### config.mk
export PLATFORM = ihp-sg13g2
export DESIGN_NAME = fifo_wr_arbiter
export DESIGN_NICKNAME = d
export VERILOG_FILES = /design/src/rtl/fifo_wr_arbiter.sv
export SDC_FILE = /design/constraint.sdc
export NUM_CORES = 1
export LEC_CHECK = 0
export ABC_AREA = 1
export ABC_CLOCK_PERIOD_IN_PS = 1200
export BUFFER_PORTS_ARGS = -buffer_cell sg13g2_buf_2
export CAP_MARGIN = 20
export CORE_MARGIN = 20
export CORE_UTILIZATION = 46
export DETAILED_ROUTE_END_ITERATION = 6
export GPL_TIMING_DRIVEN = 0
export PLACE_DENSITY = 0.84
export SLEW_MARGIN = 25
export SYNTH_ARGS = -nofsm -noshare
export SYNTH_HDL_FRONTEND = slang
export SYNTH_SLANG_ARGS = --single-unit
### constraint.sdc
create_clock -name sys_clk -period 1.2 [get_ports sys_clk]
set_input_delay 0.18 -clock sys_clk [delete_from_list [all_inputs] [get_ports sys_clk]]
set_output_delay 0.18 -clock sys_clk [all_outputs]
set_load 0.005 [all_outputs]
### src/rtl/fifo_wr_arbiter.sv
// fifo_wr_arbiter: round-robin arbiter sharing one FIFO write port between
// NUM_REQ producers. A granted producer streams beats through a one-entry
// output register that drives the FIFO write strobe and data.
// Optional feature macro: FIFO_ARB_BURST_EN. When defined, a grant may carry
// up to BURST_LEN beats. When undefined, every grant carries exactly one beat.
module fifo_wr_arbiter #(
  parameter int unsigned DATA_WIDTH = 32,
  parameter int unsigned NUM_REQ    = 4,
  parameter int unsigned BURST_LEN  = 4
) (
  input  logic                          sys_clk,
  input  logic                          sys_rst,
  input  logic [NUM_REQ-1:0]            req_valid,
  input  logic [NUM_REQ*DATA_WIDTH-1:0] req_data,
  output logic [NUM_REQ-1:0]            req_ready,
  input  logic                          fifo_full,
  output logic                          fifo_wr_en,
  output logic [DATA_WIDTH-1:0]         fifo_wr_data,
  output logic                          grant_valid,
  output logic [$clog2(NUM_REQ)-1:0]    grant_id
);

  localparam int unsigned IW = $clog2(NUM_REQ);
  // Counter is sized for BURST_LEN in both builds so one layout serves both.
  localparam int unsigned CW = $clog2(BURST_LEN + 1);
`ifdef FIFO_ARB_BURST_EN
  localparam int unsigned BurstLimit = BURST_LEN;
`else
  localparam int unsigned BurstLimit = 1;
`endif

  typedef enum logic [0:0] {StIdle, StGrant} state_e;

  state_e                r_state, w_state_next;
  logic [IW-1:0]         r_rr_ptr, w_rr_ptr_next;
  logic [CW-1:0]         r_beat_cnt, w_beat_cnt_next;
  logic                  r_out_valid, w_out_valid_next;
  logic [DATA_WIDTH-1:0] r_wr_data, w_wr_data_next;
  logic                  r_grant_valid;
  logic [IW-1:0]         r_grant_id, w_grant_id_next;

  logic [DATA_WIDTH-1:0] w_req_data [NUM_REQ];
  logic                  w_pick_found;
  logic [IW-1:0]         w_pick_idx;
  logic                  w_in_grant;
  logic                  w_slot_free;
  logic                  w_gnt_valid;
  logic                  w_accept;
  logic [CW-1:0]         w_beat_inc;
  logic                  w_last_beat;
  logic [IW-1:0]         w_rr_after;

  for (genvar gi = 0; gi < NUM_REQ; gi++) begin : g_unpack
    assign w_req_data[gi] = req_data[gi*DATA_WIDTH +: DATA_WIDTH];
  end

  assign w_in_grant  = (r_state == StGrant);
  // Output register can take a beat if empty or draining this cycle.
  assign w_slot_free = ~r_out_valid | ~fifo_full;
  assign w_gnt_valid = req_valid[r_grant_id];
  assign w_accept    = w_in_grant & w_gnt_valid & w_slot_free;
  assign w_beat_inc  = r_beat_cnt + CW'(1);
  assign w_last_beat = (w_beat_inc == CW'(BurstLimit));
  assign w_rr_after  = (r_grant_id == IW'(NUM_REQ - 1)) ? '0 : r_grant_id + IW'(1);

  assign fifo_wr_en   = r_out_valid & ~fifo_full;
  assign fifo_wr_data = r_wr_data;
  assign grant_valid  = r_grant_valid;
  assign grant_id     = r_grant_id;

  // Pick the first requester at or above rr_ptr, wrapping modulo NUM_REQ.
  always_comb begin : p_pick
    int unsigned idx;
    logic [IW-1:0] cand;
    idx          = 0;
    cand         = '0;
    w_pick_found = 1'b0;
    w_pick_idx   = '0;
    for (int unsigned i = 0; i < NUM_REQ; i++) begin
      idx = 32'(r_rr_ptr) + i;
      if (idx >= NUM_REQ) idx = idx - NUM_REQ;
      cand = IW'(idx);
      if (!w_pick_found && req_valid[cand]) begin
        w_pick_found = 1'b1;
        w_pick_idx   = cand;
      end
    end
  end

  // Only the granted producer may be ready, and only when the slot is free.
  always_comb begin
    req_ready = '0;
    if (w_in_grant) req_ready[r_grant_id] = w_slot_free;
  end

  // FSM next state, grant bookkeeping and round-robin pointer update.
  always_comb begin
    w_state_next    = r_state;
    w_rr_ptr_next   = r_rr_ptr;
    w_beat_cnt_next = r_beat_cnt;
    w_grant_id_next = r_grant_id;
    unique case (r_state)
      StIdle: begin
        if (w_pick_found) begin
          w_grant_id_next = w_pick_idx;
          w_beat_cnt_next = '0;
          w_state_next    = StGrant;
        end
      end
      StGrant: begin
        if (w_accept) w_beat_cnt_next = w_beat_inc;
        // A full FIFO only stalls; release needs burst end or a dropped valid.
        if ((w_accept && w_last_beat) || !w_gnt_valid) begin
          w_state_next  = StIdle;
          w_rr_ptr_next = w_rr_after;
        end
      end
      default: w_state_next = StIdle;
    endcase
  end

  // Output register: accept loads a beat, a drain without accept empties it.
  always_comb begin
    w_out_valid_next = r_out_valid;
    w_wr_data_next   = r_wr_data;
    if (w_accept) begin
      w_out_valid_next = 1'b1;
      w_wr_data_next   = w_req_data[r_grant_id];
    end else if (fifo_wr_en) begin
      w_out_valid_next = 1'b0;
    end
  end

  // State registers with asynchronous reset; a held beat is discarded.
  always_ff @(posedge sys_clk or posedge sys_rst) begin
    if (sys_rst) begin
      r_state       <= StIdle;
      r_rr_ptr      <= '0;
      r_beat_cnt    <= '0;
      r_out_valid   <= 1'b0;
      r_wr_data     <= '0;
      r_grant_valid <= 1'b0;
      r_grant_id    <= '0;
    end else begin
      r_state       <= w_state_next;
      r_rr_ptr      <= w_rr_ptr_next;
      r_beat_cnt    <= w_beat_cnt_next;
      r_out_valid   <= w_out_valid_next;
      r_wr_data     <= w_wr_data_next;
      r_grant_valid <= (w_state_next == StGrant);
      r_grant_id    <= w_grant_id_next;
    end
  end

endmodule

==> results list, run 1 <==
- Sink Count: 41
- The die covers 19600 um^2.
- For this run, the register share of the synthesized area comes to 43.8%.
* Ports: 175
* Most common cell on crit path: buf_1
- Clock network fraction of design power: 7.3%
- Effective utilization at floorplan: 48.9%
* Critical Path Max Stage Delay: 0.21 ns
- Max-slew headroom at the worst pin: 90.2%
* Register share of total power: 34.8%
* Largest delay share family, worst path: buffers and inverters
- TritonCTS clock tree: done
* Depth of the worst register-to-register path: 9
- RSZ-0062 raised after global routing: true
- The routed design has 17.4 mm of wire.
- Violation count after the first detailed-route iteration: 319
- The initial antenna violation count was 0.
- In this run, CTS created clock tree buffers numbering 9.
* Total power divided by cell area: 1190 nW/um^2
- After routing the design area is 7330 um^2.
- Slowest-stage cell, CP: dfrbpq_2
- Combined buffer and inverter count along the critical path: 5
* Number of fill cells: 374
* Total via count in the routed design: 3473
- The first TritonRoute pass finished after 5 iterations.
- Summing every instance area after synthesis gives 4590 um^2.
- Largest clock skew in the final design: 0.00906 ns
- The worst setup path is launched from a register.
* Area of placed instances: 6360 um^2
- In the final layout, the multi-input gates occupy 2300 um^2.
- Category of the critical setup timing path: register to register
- From bottom edge to top edge, the die measures 140 um.
- Syn nets: 466
- Largest fanout on the critical path: 8
* Count of antenna-violating nets left after detailed routing: 0
- Setup violations remaining at the end of the flow were counted as 29.
* Buffers on Ports: 174
* Count of final max-slew check failures: 0
* Layout cell share with drive strength beyond 1: 43.8%
- Number of tap instances: 0
- Synthesis produced a netlist whose cell count is 331.
- Clock Latency Late Sink: 0.23 ns
- Measured along the x axis, the die boundary spans 140 um.
* Root buffer selected by CTS: buf_4
- Dividing the detail-routed via count by the number of cells gives 6.08.
- Routability-driven placement finished with a final weighted congestion of 0.626.
- For the pin with the worst max-slew slack, the measured transition is 0.246 ns.
- Power Internal: 5660 uW
* Cell row count: 25
- Critical path required time: 1.30 ns
- Combinational logic is responsible for 58.0% of the overall power.
- Post-detailed-route DRC marker count: 0
- The checks that failed: setup timing.
- Across the run, the number of max-cap violations was 0.
* Core Footprint: 9390 um^2
- Area grow syn2layout: 59.5%
- After clock tree synthesis, the clock-pin slew on the worst setup and hold paths is 0.05 ns.
- The routed design could run at a clock period as short as 1.25 ns.
- Max Fclk: 799 MHz
- Count of inserted antenna diode cells: 0
- Final critical-path share of the clock period: 104%
- Count of cell instances traversed by the critical path: 9
- Switching power share of the total: 34.9%
- Registers take 2010 um^2.
- Global-route wire length before repair: 23.7 mm
- Entering global routing, the biggest net connects 9 pins.
- Max-fanout violation count: 0
- Global routing used 11.2% of the available tracks.
* Final hold vios: 0
- Synthesized flop and latch total: 41
- Power dissipated by switching net loads: 3030 uW
- Syn Area/Cell: 13.9 um^2
- CTS built an H-tree with a depth of 3.
- Worst ir drop on vdd: 16.8 mV
* Cts hold-fix bufs: 0
- Setup slack of the critical path after layout: -0.0509 ns
- Setup crit end kind: register
- Yosys warnings: 1
- The min-delay analysis places its worst path in the category input port to register.
* Result of the run: finished with violations
- Layout Cells excl Fill: 571
* Placed Instances: 531
- Deepest clock path buffer count: 2
- Walking the worst path, the cells encountered are buf_1 > nor2_2 > buf_8 > buf_16 > buf_1 > buf_2 > a22oi_1 > and2_1 > o21ai_1.
- Total gr overflow: 0
- Dividing the detail-routed wire length by the instance count gives 30.5 um.
- Cell count of the worst hold path: 2
- Vias in the first global route: 3268
- Number of different library cells in the post-synthesis netlist: 21
* Arrival time of data at the critical path endpoint: 1.35 ns
- For this design the static power due to leakage is 0.203 uW.
- After the last flow step, the layout net total stands at 701.
- After legalization and detailed placement, the total HPWL measured 13.5 mm.
* Setup Total Neg Slack: -0.581 ns
-- synthesized netlist by cell type, drive strengths merged --
| master | number | share of area [%] |
|---|---|---|
| nand3 | 7 | 1.4 |
| nor2 | 21 | 3.6 |
| nor2b | 6 | 1.2 |
| xnor2 | 2 | 0.63 |
| a21oi | 3 | 0.59 |
| a22oi | 66 | 16 |
| buf | 22 | 4.5 |
| a21o | 1 | 0.28 |
| dfrbpq | 41 | 44 |
| xor2 | 1 | 0.32 |
| nand2 | 73 | 12 |
| o21ai | 37 | 7.3 |
| nor3 | 1 | 0.20 |
| and2 | 32 | 6.3 |
| inv | 18 | 2.2 |
-- per-stage QoR --
stage                     total power (uW)  util, %  hold slack (ns)  worst slack, ns
after global placement                6250     65.7            0.277           -0.213
after floorplan                       5100        -            0.275           0.0978
after detailed placement              6550     67.7            0.280           -0.387
final                                 8700     78.0            0.174          -0.0509
after CTS                             7930     74.3            0.159          -0.0146
after global routing                  9120     78.0            0.152           -0.120
-- cell families after synthesis --
group	synth area share [%]
AND/OR/NAND/NOR	24.7
XOR/XNOR	0.949
buffers and inverters	6.76
AO/OA/AOI/OAI	23.8
flip-flops	43.8
-- power groups by stage --
stage | Combinational [uW] | Clock [uW] | Sequential [uW]
final | 5040 | 631 | 3030
after global routing | 5390 | 676 | 3050
after CTS | 4310 | 625 | 3000
after detailed placement | 3530 | 0 | 3020
after global placement | 3250 | 0 | 3000
after floorplan | 2120 | 0 | 2980
-- state kept, by name, summed over array words and instances (netlist names) --
name / cells
r_out_valid: 1
fifo_wr_data: 32
r_rr_ptr: 2
grant_valid: 1
grant_id: 2
r_beat_cnt: 3
-- cell usage in the layout (no fill, tap or decap) --
| cell | synthesis | routed |
|---|---|---|
| xnor2_1 | 2 | 2 |
| buf_8 | 1 | 16 |
| buf_16 | 0 | 8 |
| nor2b_1 | 6 | 5 |
| nand3_1 | 7 | 7 |
| nor2_1 | 18 | 17 |
| and2_1 | 32 | 32 |
| xor2_1 | 1 | 1 |
| inv_8 | 0 | 1 |
| nor2b_2 | 0 | 1 |
| buf_1 | 15 | 29 |
| buf_4 | 4 | 14 |
| o21ai_1 | 37 | 37 |
| inv_2 | 2 | 4 |
| dfrbpq_2 | 0 | 3 |
| a22oi_1 | 66 | 66 |
| a21oi_2 | 0 | 1 |
| a21o_1 | 1 | 1 |
| dfrbpq_1 | 41 | 38 |
| inv_1 | 16 | 20 |
| nand2_2 | 7 | 10 |
| a21oi_1 | 3 | 2 |
| nor3_1 | 1 | 1 |
| nand2_1 | 66 | 63 |
| buf_2 | 2 | 188 |
| nor2_2 | 3 | 4 |
-- worst register-to-register path, stage by stage, from the launching register on --
cell      delay (ns)
dfrbpq_2        0.21
buf_1           0.09
nor2_2          0.10
buf_8           0.11
buf_16          0.07
buf_1           0.10
buf_2           0.14
a22oi_1         0.09
and2_1          0.10
o21ai_1         0.11
-- final timing paths --
path	from	endpoint	slack, ns
worst max-delay path	grant_id[0]$_DFFE_PP0P_	fifo_wr_data[15]$_DFFE_PP0P_	-0.05
worst min-delay path	fifo_full	r_out_valid$_DFFE_PP0P_	0.17
worst max register to register	grant_id[0]$_DFFE_PP0P_	fifo_wr_data[15]$_DFFE_PP0P_	-0.05
worst min register to register	fifo_wr_data[9]$_DFFE_PP0P_	fifo_wr_data[9]$_DFFE_PP0P_	0.29
max in group asynchronous	sys_rst	fifo_wr_data[7]$_DFFE_PP0P_	0.47
min in group asynchronous	sys_rst	r_beat_cnt[2]$_DFFE_PP0P_	0.41
-- metal layers --
layer | vias up | global-route usage (%) | routed length (um)
Metal5 | - | 0 | 23
Metal3 | 181 | 17.0 | 7270
Metal2 | 1629 | 29.4 | 8940
Metal1 | 1659 | - | -
Metal4 | 4 | 0.0955 | 1200
-- layout make-up --
type | instances | area share [%]
clock buffer | 9 | 1.78
clock inverter | 7 | 0.520
timing repair buffer | 225 | 32.4
sequential | 41 | 27.5
multi-input combinational | 250 | 31.4
buffer | 21 | 4.85
inverter | 18 | 1.61
-- timing repair --
item	CTS	global route
setup buffers	13	12
gates resized for setup	61	32
pin swaps	14	21
endpoints found under the setup margin	42	43
Power figures use the tool's default switching activity.
==> inputs of run 2 (changes only) <==
--- a/config.mk
+++ b/config.mk
@@ -9,11 +9,13 @@
 export ABC_CLOCK_PERIOD_IN_PS = 1200
 export BUFFER_PORTS_ARGS = -buffer_cell sg13g2_buf_2
 export CAP_MARGIN = 20
+export CELL_PAD_IN_SITES_DETAIL_PLACEMENT = 1
+export CELL_PAD_IN_SITES_GLOBAL_PLACEMENT = 1
 export CORE_MARGIN = 20
-export CORE_UTILIZATION = 46
+export CORE_UTILIZATION = 32
 export DETAILED_ROUTE_END_ITERATION = 6
 export GPL_TIMING_DRIVEN = 0
-export PLACE_DENSITY = 0.84
+export PLACE_DENSITY = 0.82
 export SLEW_MARGIN = 25
 export SYNTH_ARGS = -nofsm -noshare
 export SYNTH_HDL_FRONTEND = slang
==> run 2 against run 1 <==
Largest cell class unchanged. Sequential power about the same. Sequential share of layout area shrank 0.40 points. Critical path depth is 2 higher. Global-route usage shrank 1.9 points. The flow still finishes with violations (setup timing). Wire length up 9.5%. Via count shrank 2.6%. Worst setup slack got worse by 0.017 ns. Core utilization decreased by 23 points. Flip-flop and latch count stayed put. Clock skew decreased by 0.0046 ns. Fmax fell by 1.4%.
==> results list, run 2 (synthesized netlist as in run 1, its figures left out) <==
- Total gr overflow: 0 (unchanged)
- The antenna diode instance count is 0 (unchanged).
- Final hold vios: 0 (unchanged)
- Critical path required time: 1.31 ns (about the same)
- Cell row count: 30 (+20%)
- Largest fanout on the critical path: 7 (-1)
- Chain of cells forming the critical path: buf_1 > nor2b_2 > buf_8 > a22oi_1 > nand2_2 > nand2_2 > buf_8 > buf_8 > nand2_2 > buf_1 > a21oi_2
* Critical Path Max Stage Delay: 0.22 ns (about the same)
- Global routing usage summed across all routing layers: 9.37% (-1.9 points)
- The starting utilization of the core area is 33.9% (-15 points).
- The worst max-slew margin expressed relative to the limit was 89.2% (-0.96 points).
* RSZ-0062 raised after global routing: true
- The insertion delay of the later-clocked pin in the worst-skew pair was 0.23 ns (about the same).
* Failing checks: setup timing
- Area of placed instances: 6360 um^2 (unchanged)
- Combined area of the multi-input logic cells: 2320 um^2 (+1.2%)
- Sink Count: 41 (unchanged)
- The run finished, with violations left.
- Max Fclk: 788 MHz (-1.4%)
- The flip-flop count of the largest register after layout was 32 (unchanged).
- Die height: 160 um (+14%)
- The global-route wire length before repair was 26.5 mm (+11%).
* Number of fill cells: 977 (+160%)
* H-tree depth: 3 (unchanged)
* Cts hold-fix bufs: 0 (unchanged)
- Core Util, Final: 54.8% (-23 points)
- Count of final max-slew check failures: 0 (unchanged)
- From synthesis to final layout, the design area changed by 61.9%.
* Final critical delay including setup and external delays: 1.27 ns (+0.0174 ns)
- The number of buffers added by the clock tree synthesis step came to 9 (unchanged).
- Initial antenna violation count: 0 (unchanged)
* Total Wirelength: 19.1 mm (+9.5%)
- The Metal3 routed wirelength came to 8.46 mm (+16%).
- Violation count after the first detailed-route iteration: 150 (-53%)
- Count of antenna-violating nets left after detailed routing: 0 (unchanged)
* Post-detailed-route DRC marker count: 0 (unchanged)
- In this run the critical register-to-register path is captured at r_beat_cnt[0]$_DFFE_PP0P_.
* Largest clock skew in the final design: 0.00448 ns (-0.00458 ns)
- Leaving out fill and tap cells, the most frequent cell in the layout is buf_2.
* Reg area: 2010 um^2 (unchanged)
- Ports: 175 (unchanged)
- The power density over cell area came to 1190 nW/um^2 (+0.30%).
* Max-fanout violation count: 0 (unchanged)
- Total Metal4 wirelength after detailed routing: 517 um (-57%)
- Slowest-stage cell, CP: dfrbpq_2
- The critical path ends at r_beat_cnt[0]$_DFFE_PP0P_.
* Category of the critical setup timing path: register to register
* Setup crit end kind: register
* Slack of the worst reg-to-reg path: -0.07 ns (-0.02 ns)
* Die Footprint: 25500 um^2 (+30%)
* Number of tap instances: 0 (unchanged)
- Buffers on Ports: 174 (unchanged)
* Horizontal die dimension: 160 um (+14%)
- Deepest clock path buffer count: 2 (unchanged)
* Number of violations of the max-capacitance limit: 0 (unchanged)
* Type of the most critical hold path: input port to register
* Worst ir drop on vdd: 22.1 mV (+32%)
- The final routed wire length divided by cell count was 32.9 um (+7.8%).
- The cell depth of the worst flop-to-flop path was 11 (+2).
- Length of the first detailed-routing pass in iterations: 4 (-1)
- The area of the core was 13600 um^2 (+44%).
- The length of routed wiring on Metal2 came to 10.1 mm (+13%).
- Setup-violating endpoint count in the final report: 26 (-10%)
- Worst reg2reg path startpoint: grant_id[1]$_DFFE_PP0P_
* Setup slack of the critical path after layout: -0.0682 ns (-0.0174 ns)
- Final weighted congestion of routability-driven global placement: 0.614 (-1.9%)
- The layout cell share with drive strength beyond 1 was 44.0% (+0.18 points).
* Worst setup path start: grant_id[1]$_DFFE_PP0P_
* Most frequent cells in the layout: 187 x buf_2, 66 x a22oi_1, 61 x nand2_1
- TritonCTS clock tree: done
- The transition at the pin with the smallest max-transition slack came to 0.270 ns (+0.0241 ns).
- STA classifies the critical path startpoint as a register.
* Total power draw: 8850 uW (+1.8%)
- The number of nets in the layout is 710 (+1.3%).
* Post-layout instance area: 7430 um^2 (+1.5%)
- Largest net degree at the start of global routing: 9 (unchanged)
- The number of vias after detailed routing is 3381 (-2.6%).
* Final critical-path share of the clock period: 106% (+1.4 points)
- Layout Cells excl Fill: 580 (+1.6%)
- Leakage power: 0.380 uW (+87%)
* Arrival time of data at the critical path endpoint: 1.38 ns (+0.03 ns)
* Placed Instances: 531 (unchanged)
* Routed vias/inst: 5.83 (-4.2%)
- Setup WS pre-CTS: -0.448 ns (-0.0611 ns)
- The post-detailed-placement half-perimeter wirelength was 14.9 mm (+11%).
- The tree is rooted in a buf_4.
- Clock slew at reported path FFs: 0.05 ns (about the same)
- The via count of the first global-routing pass was 3465 (+6.0%).
==> run 2: changes by cell type in the layout (fill, tap and decap cells not counted), sizes merged <==
cell / delta
buf: +9
==> run 2: how the worst min path moves through the flow <==
| stage | start | to | cells after the start |
|---|---|---|---|
| 6_report | fifo_full | r_out_valid$_DFFE_PP0P_ | 2 |
| 4_1_cts | fifo_full | r_out_valid$_DFFE_PP0P_ | 2 |
| 5_1_grt | fifo_full | r_out_valid$_DFFE_PP0P_ | 2 |
| 3_5_place_dp | fifo_wr_data[11]$_DFFE_PP0P_ | fifo_wr_data[11]$_DFFE_PP0P_ | 2 |
| 3_3_place_gp | fifo_wr_data[31]$_DFFE_PP0P_ | fifo_wr_data[31]$_DFFE_PP0P_ | 2 |
| 2_1_floorplan | fifo_wr_data[28]$_DFFE_PP0P_ | fifo_wr_data[28]$_DFFE_PP0P_ | 2 |
==> run 2: layout make-up <==
type / count / area share, %
Clock buffer: 9 / 1.76
Timing Repair Buffer: 236 / 33.2
Sequential cell: 41 / 27.1
Buffer: 19 / 4.54
Clock inverter: 7 / 0.513
Multi-Input combinational cell: 250 / 31.3
Inverter: 18 / 1.66
==> run 2: power by group <==
group          switching [uW]  total, uW  internal [uW]
Clock                     333        626            293
Sequential                268       3020           2760
Combinational            2520       5200           2680
Total                    3120       8850           5730
==> run 2: critical path: cells and delay by family, from the launching register on <==
kind | cells | cell delay (ns)
buf+inv | 5 | 0.48
simple gates | 4 | 0.28
flops | 1 | 0.22
compound gates | 2 | 0.17
==> run 2: through the flow <==
stage	TNS, ns	hold slack, ns
after CTS	-0.168	0.150
final	-0.853	0.168
after detailed placement	-13.32	0.280
after global routing	-4.02	0.146
after global placement	-11.67	0.276
after floorplan	0	0.275
==> run 2: per-layer routing <==
metal   share of wire [%]  GRT usage [%]
Metal2                 53           23.3
Metal3                 44           15.1
Metal4                2.7              0
Metal5                  0              0
==> run 2: repair_timing <==
item                       in CTS  in global routing
pin swaps                      26                  9
setup buffers                  19                 19
resized for setup              67                 44
setup endpoints to repair      42                 40
==> inputs of run 3 (changes only) <==
--- a/config.mk
+++ b/config.mk
@@ -6,7 +6,7 @@
 export NUM_CORES = 1
 export LEC_CHECK = 0
 export ABC_AREA = 1
-export ABC_CLOCK_PERIOD_IN_PS = 1200
+export ABC_CLOCK_PERIOD_IN_PS = 1430
 export BUFFER_PORTS_ARGS = -buffer_cell sg13g2_buf_2
 export CAP_MARGIN = 20
 export CELL_PAD_IN_SITES_DETAIL_PLACEMENT = 1
==> constraint.sdc (replaced) <==
create_clock -name sys_clk -period 1.43 [get_ports sys_clk]
set_input_delay 0.2145 -clock sys_clk [delete_from_list [all_inputs] [get_ports sys_clk]]
set_output_delay 0.2145 -clock sys_clk [all_outputs]
set_load 0.005 [all_outputs]
==> run 3 against run 2 <==
The run now ends clean. Register-to-register slack improved by 0.16 ns. Flip-flop and latch count unchanged. Via count is 5.1% lower. Critical endpoint is now fifo_wr_data[26]$_DFFE_PP0P_. Largest cell class is now multi-input combinational cells. Largest power group unchanged.
==> results list, run 3 (synthesized netlist as in run 1, its figures left out) <==
- The worst clock skew was 0.00257 ns (-0.00191 ns).
- Crit path launch type: register
- Global-route wire length before repair: 25.5 mm (-3.6%)
- The placement row count came to 30 (unchanged).
* Worst reg2reg path startpoint: grant_id[0]$_DFFE_PP0P_
- Sink Count: 41 (unchanged)
* Chain of cells forming the critical path: nor2b_1 > buf_4 > a22oi_1 > nand2_1 > nand2_2 > buf_4 > buf_4 > buf_4 > buf_2 > o21ai_1
- Hold Crit Endpoint: r_out_valid$_DFFE_PP0P_
- Min-delay src: fifo_full
- STA classifies the critical path endpoint as a register.
- The power density over cell area came to 944 nW/um^2 (-21%).
* Cts hold-fix bufs: 0 (unchanged)
- The post-CTS clock slew at the launch and capture registers of the worst setup and hold paths is 0.05 ns (about the same).
- The clock network fraction of design power is 8.3% (+1.2 points).
- Ports: 175 (unchanged)
* Power dissipated by switching net loads: 2310 uW (-26%)
- Final Net Count: 687 (-3.2%)
- Die Footprint: 25500 um^2 (unchanged)
- Setup slack of the critical path after layout: 0.0961 ns (+0.164 ns)
- Number of violations of the max-capacitance limit: 0 (unchanged)
- Slack of the worst reg-to-reg path: 0.1 ns (+0.16 ns)
* Total gr overflow: 0 (unchanged)
* Final critical delay including setup and external delays: 1.33 ns (+0.0657 ns)
- Destination of the worst register-to-register timing path: fifo_wr_data[26]$_DFFE_PP0P_
- Effective utilization at floorplan: 33.9% (unchanged)
- Commonest non-fill, non-tap cell in the layout: buf_2
- H-tree depth: 3 (unchanged)
- Global routing usage summed across all routing layers: 9.04% (-0.33 points)
* Area grow syn2layout: 45.9%
- Die height: 160 um (unchanged)
- Layout cell share with drive strength beyond 1: 39.3% (-4.6 points)
- Largest fanout on the critical path: 8 (+1)
- The ratio of routed vias to standard cells came to 5.76 (-1.2%).
- Total via count in the routed design: 3209 (-5.1%)
* Depth of the worst register-to-register path: 10 (-1)
- The worst slack at placement was -0.218 ns (+0.230 ns).
* Result of the run: complete, no violations
- The cell that appears most often on the critical path is buf_4.
- Register share of total power: 40.0% (+5.9 points)
- Layout Cells excl Fill: 557 (-4.0%)
- Detailed placer's ending HPWL: 14.9 mm (unchanged)
- The die span in x is 160 um (unchanged).
- The data arrival time of the critical path came to 1.44 ns (+0.06 ns).
* Final critical-path share of the clock period: 93.3% (-12 points)
- Average wire per cell in the routed design: 31.7 um (-3.7%)
* Power share of the combinational group: 51.7% (-7.1 points)
* Count of antenna-violating nets left after detailed routing: 0 (unchanged)
* Switching power share of the total: 36.6% (+1.3 points)
* Deepest clock path buffer count: 2 (unchanged)
* Count of final max-slew check failures: 0 (unchanged)
* Clock Latency Late Sink: 0.23 ns (about the same)
* Setup-violating endpoint count in the final report: 0 (-100%)
- The final weighted congestion in routability-driven placement came to 0.614 (unchanged).
- The via count of the first global-routing pass is 3326 (-4.0%).
- Critical path required time: 1.54 ns (+0.23 ns)
- The number of buffers added by the clock tree synthesis step is 9 (unchanged).
* Most frequent cells in the layout: 182 x buf_2, 66 x a22oi_1, 65 x nand2_1
- Largest net degree at the start of global routing: 9 (unchanged)
- Type of the most critical hold path: input port to register
- The worst max-slew margin expressed relative to the limit came to 89.8% (+0.56 points).
- The number of max-fanout violations in the final report came to 0 (unchanged).
* Slew @ Worst Pin: 0.256 ns (-0.0140 ns)
- Core Footprint: 13600 um^2 (unchanged)
- Count of inserted antenna diode cells: 0 (unchanged)
- The number of hold violations in the final report is 0 (unchanged).
- The cell count after placement is 531 (unchanged).
- The initial antenna violation count came to 0 (unchanged).
* Worst ir drop on vdd: 20.9 mV (-5.7%)
- Cell count of the worst hold path: 2 (unchanged)
- The slowest stage of the critical path belongs to the cell dfrbpq_2.
- Worst Hold Margin: 0.193 ns (+0.0241 ns)
- Category of the critical setup timing path: register to register
* Largest register FFs: 32 (unchanged)
- Post-detailed-route DRC marker count: 0 (unchanged)
- The internal power is 4010 uW (-30%).
* TritonCTS clock tree: done
* Length of the first detailed-routing pass in iterations: 4 (unchanged)
- Max Fclk: 750 MHz (-4.9%)
- Buffers on Ports: 174 (unchanged)
- Critical Path Max Stage Delay: 0.24 ns (+0.02 ns)
- Total Wirelength: 17.7 mm (-7.5%)
- Number of tap instances: 0 (unchanged)
* Violation count after the first detailed-route iteration: 114 (-24%)
- Root buffer selected by CTS: buf_4
- The leakage power of the design is 0.411 uW (+8.3%).
[run 3: cell types whose count changed in the layout (fill, tap and decap cells not counted), sizes merged]
cell | before | now
buf | 264 | 241
[run 3: per-stage QoR]
step	total power, uW	utilization (%)	instance area [um^2]	setup TNS (ns)
floorplan	4280	-	4590	0
global placement	5340	45.5	6170	-2.49
detailed placement	5600	46.9	6360	-4.83
CTS	6210	48.6	6590	0
global route	6760	49.4	6700	-0.0479
finish	6320	49.4	6700	0
[run 3: how the worst max path moves through the flow]
stage                                              end  cells past startpoint                     from
after global routing       fifo_wr_data[6]$_DFFE_PP0P_                     10  grant_id[0]$_DFFE_PP0P_
after CTS                                 req_ready[0]                      6  grant_id[1]$_DFFE_PP0P_
after floorplan            fifo_wr_data[0]$_DFFE_PP0P_                      1                  sys_rst
final                     fifo_wr_data[26]$_DFFE_PP0P_                     10  grant_id[0]$_DFFE_PP0P_
after global placement    fifo_wr_data[29]$_DFFE_PP0P_                      2                  sys_rst
after detailed placement   fifo_wr_data[6]$_DFFE_PP0P_                     10  grant_id[0]$_DFFE_PP0P_
[run 3: worst max-delay path, delay by kind of cell (launching register included)]
kind            cells  cell delay, ns
simple gates        3            0.28
flops               1            0.24
buf+inv             5            0.53
compound gates      2            0.17
[run 3: routing by layer]
| layer | GRT usage [%] | wire length (um) |
|---|---|---|
| Metal2 | 22.3 | 9190 |
| Metal3 | 14.8 | 8110 |
| Metal4 | 0 | 358 |
| Metal5 | 0 | 0 |
[run 3: timing repair]
action                                  4_1_cts  5_1_grt
pin swaps                                     1        2
endpoints found under the setup margin       36       32
setup buffers                                 2        8
resized for setup                            16        9
[run 3: power groups by stage]
stage	clock network, uW	registers [uW]	logic (uW)
2_1_floorplan	0	2500	1780
3_3_place_gp	0	2520	2820
3_5_place_dp	0	2540	3070
4_1_cts	536	2530	3140
5_1_grt	582	2560	3620
6_report	523	2530	3270
[run 3: area by class of cell]
| cell class | instances | area, um^2 |
|---|---|---|
| Timing Repair Buffer | 210 | 1900 |
| Clock buffer | 9 | 131 |
| Inverter | 18 | 107 |
| Sequential cell | 41 | 2010 |
| Buffer | 22 | 232 |
| Multi-Input combinational cell | 250 | 2280 |
| Clock inverter | 7 | 38.1 |
| Fill cell | 1030 | 6850 |
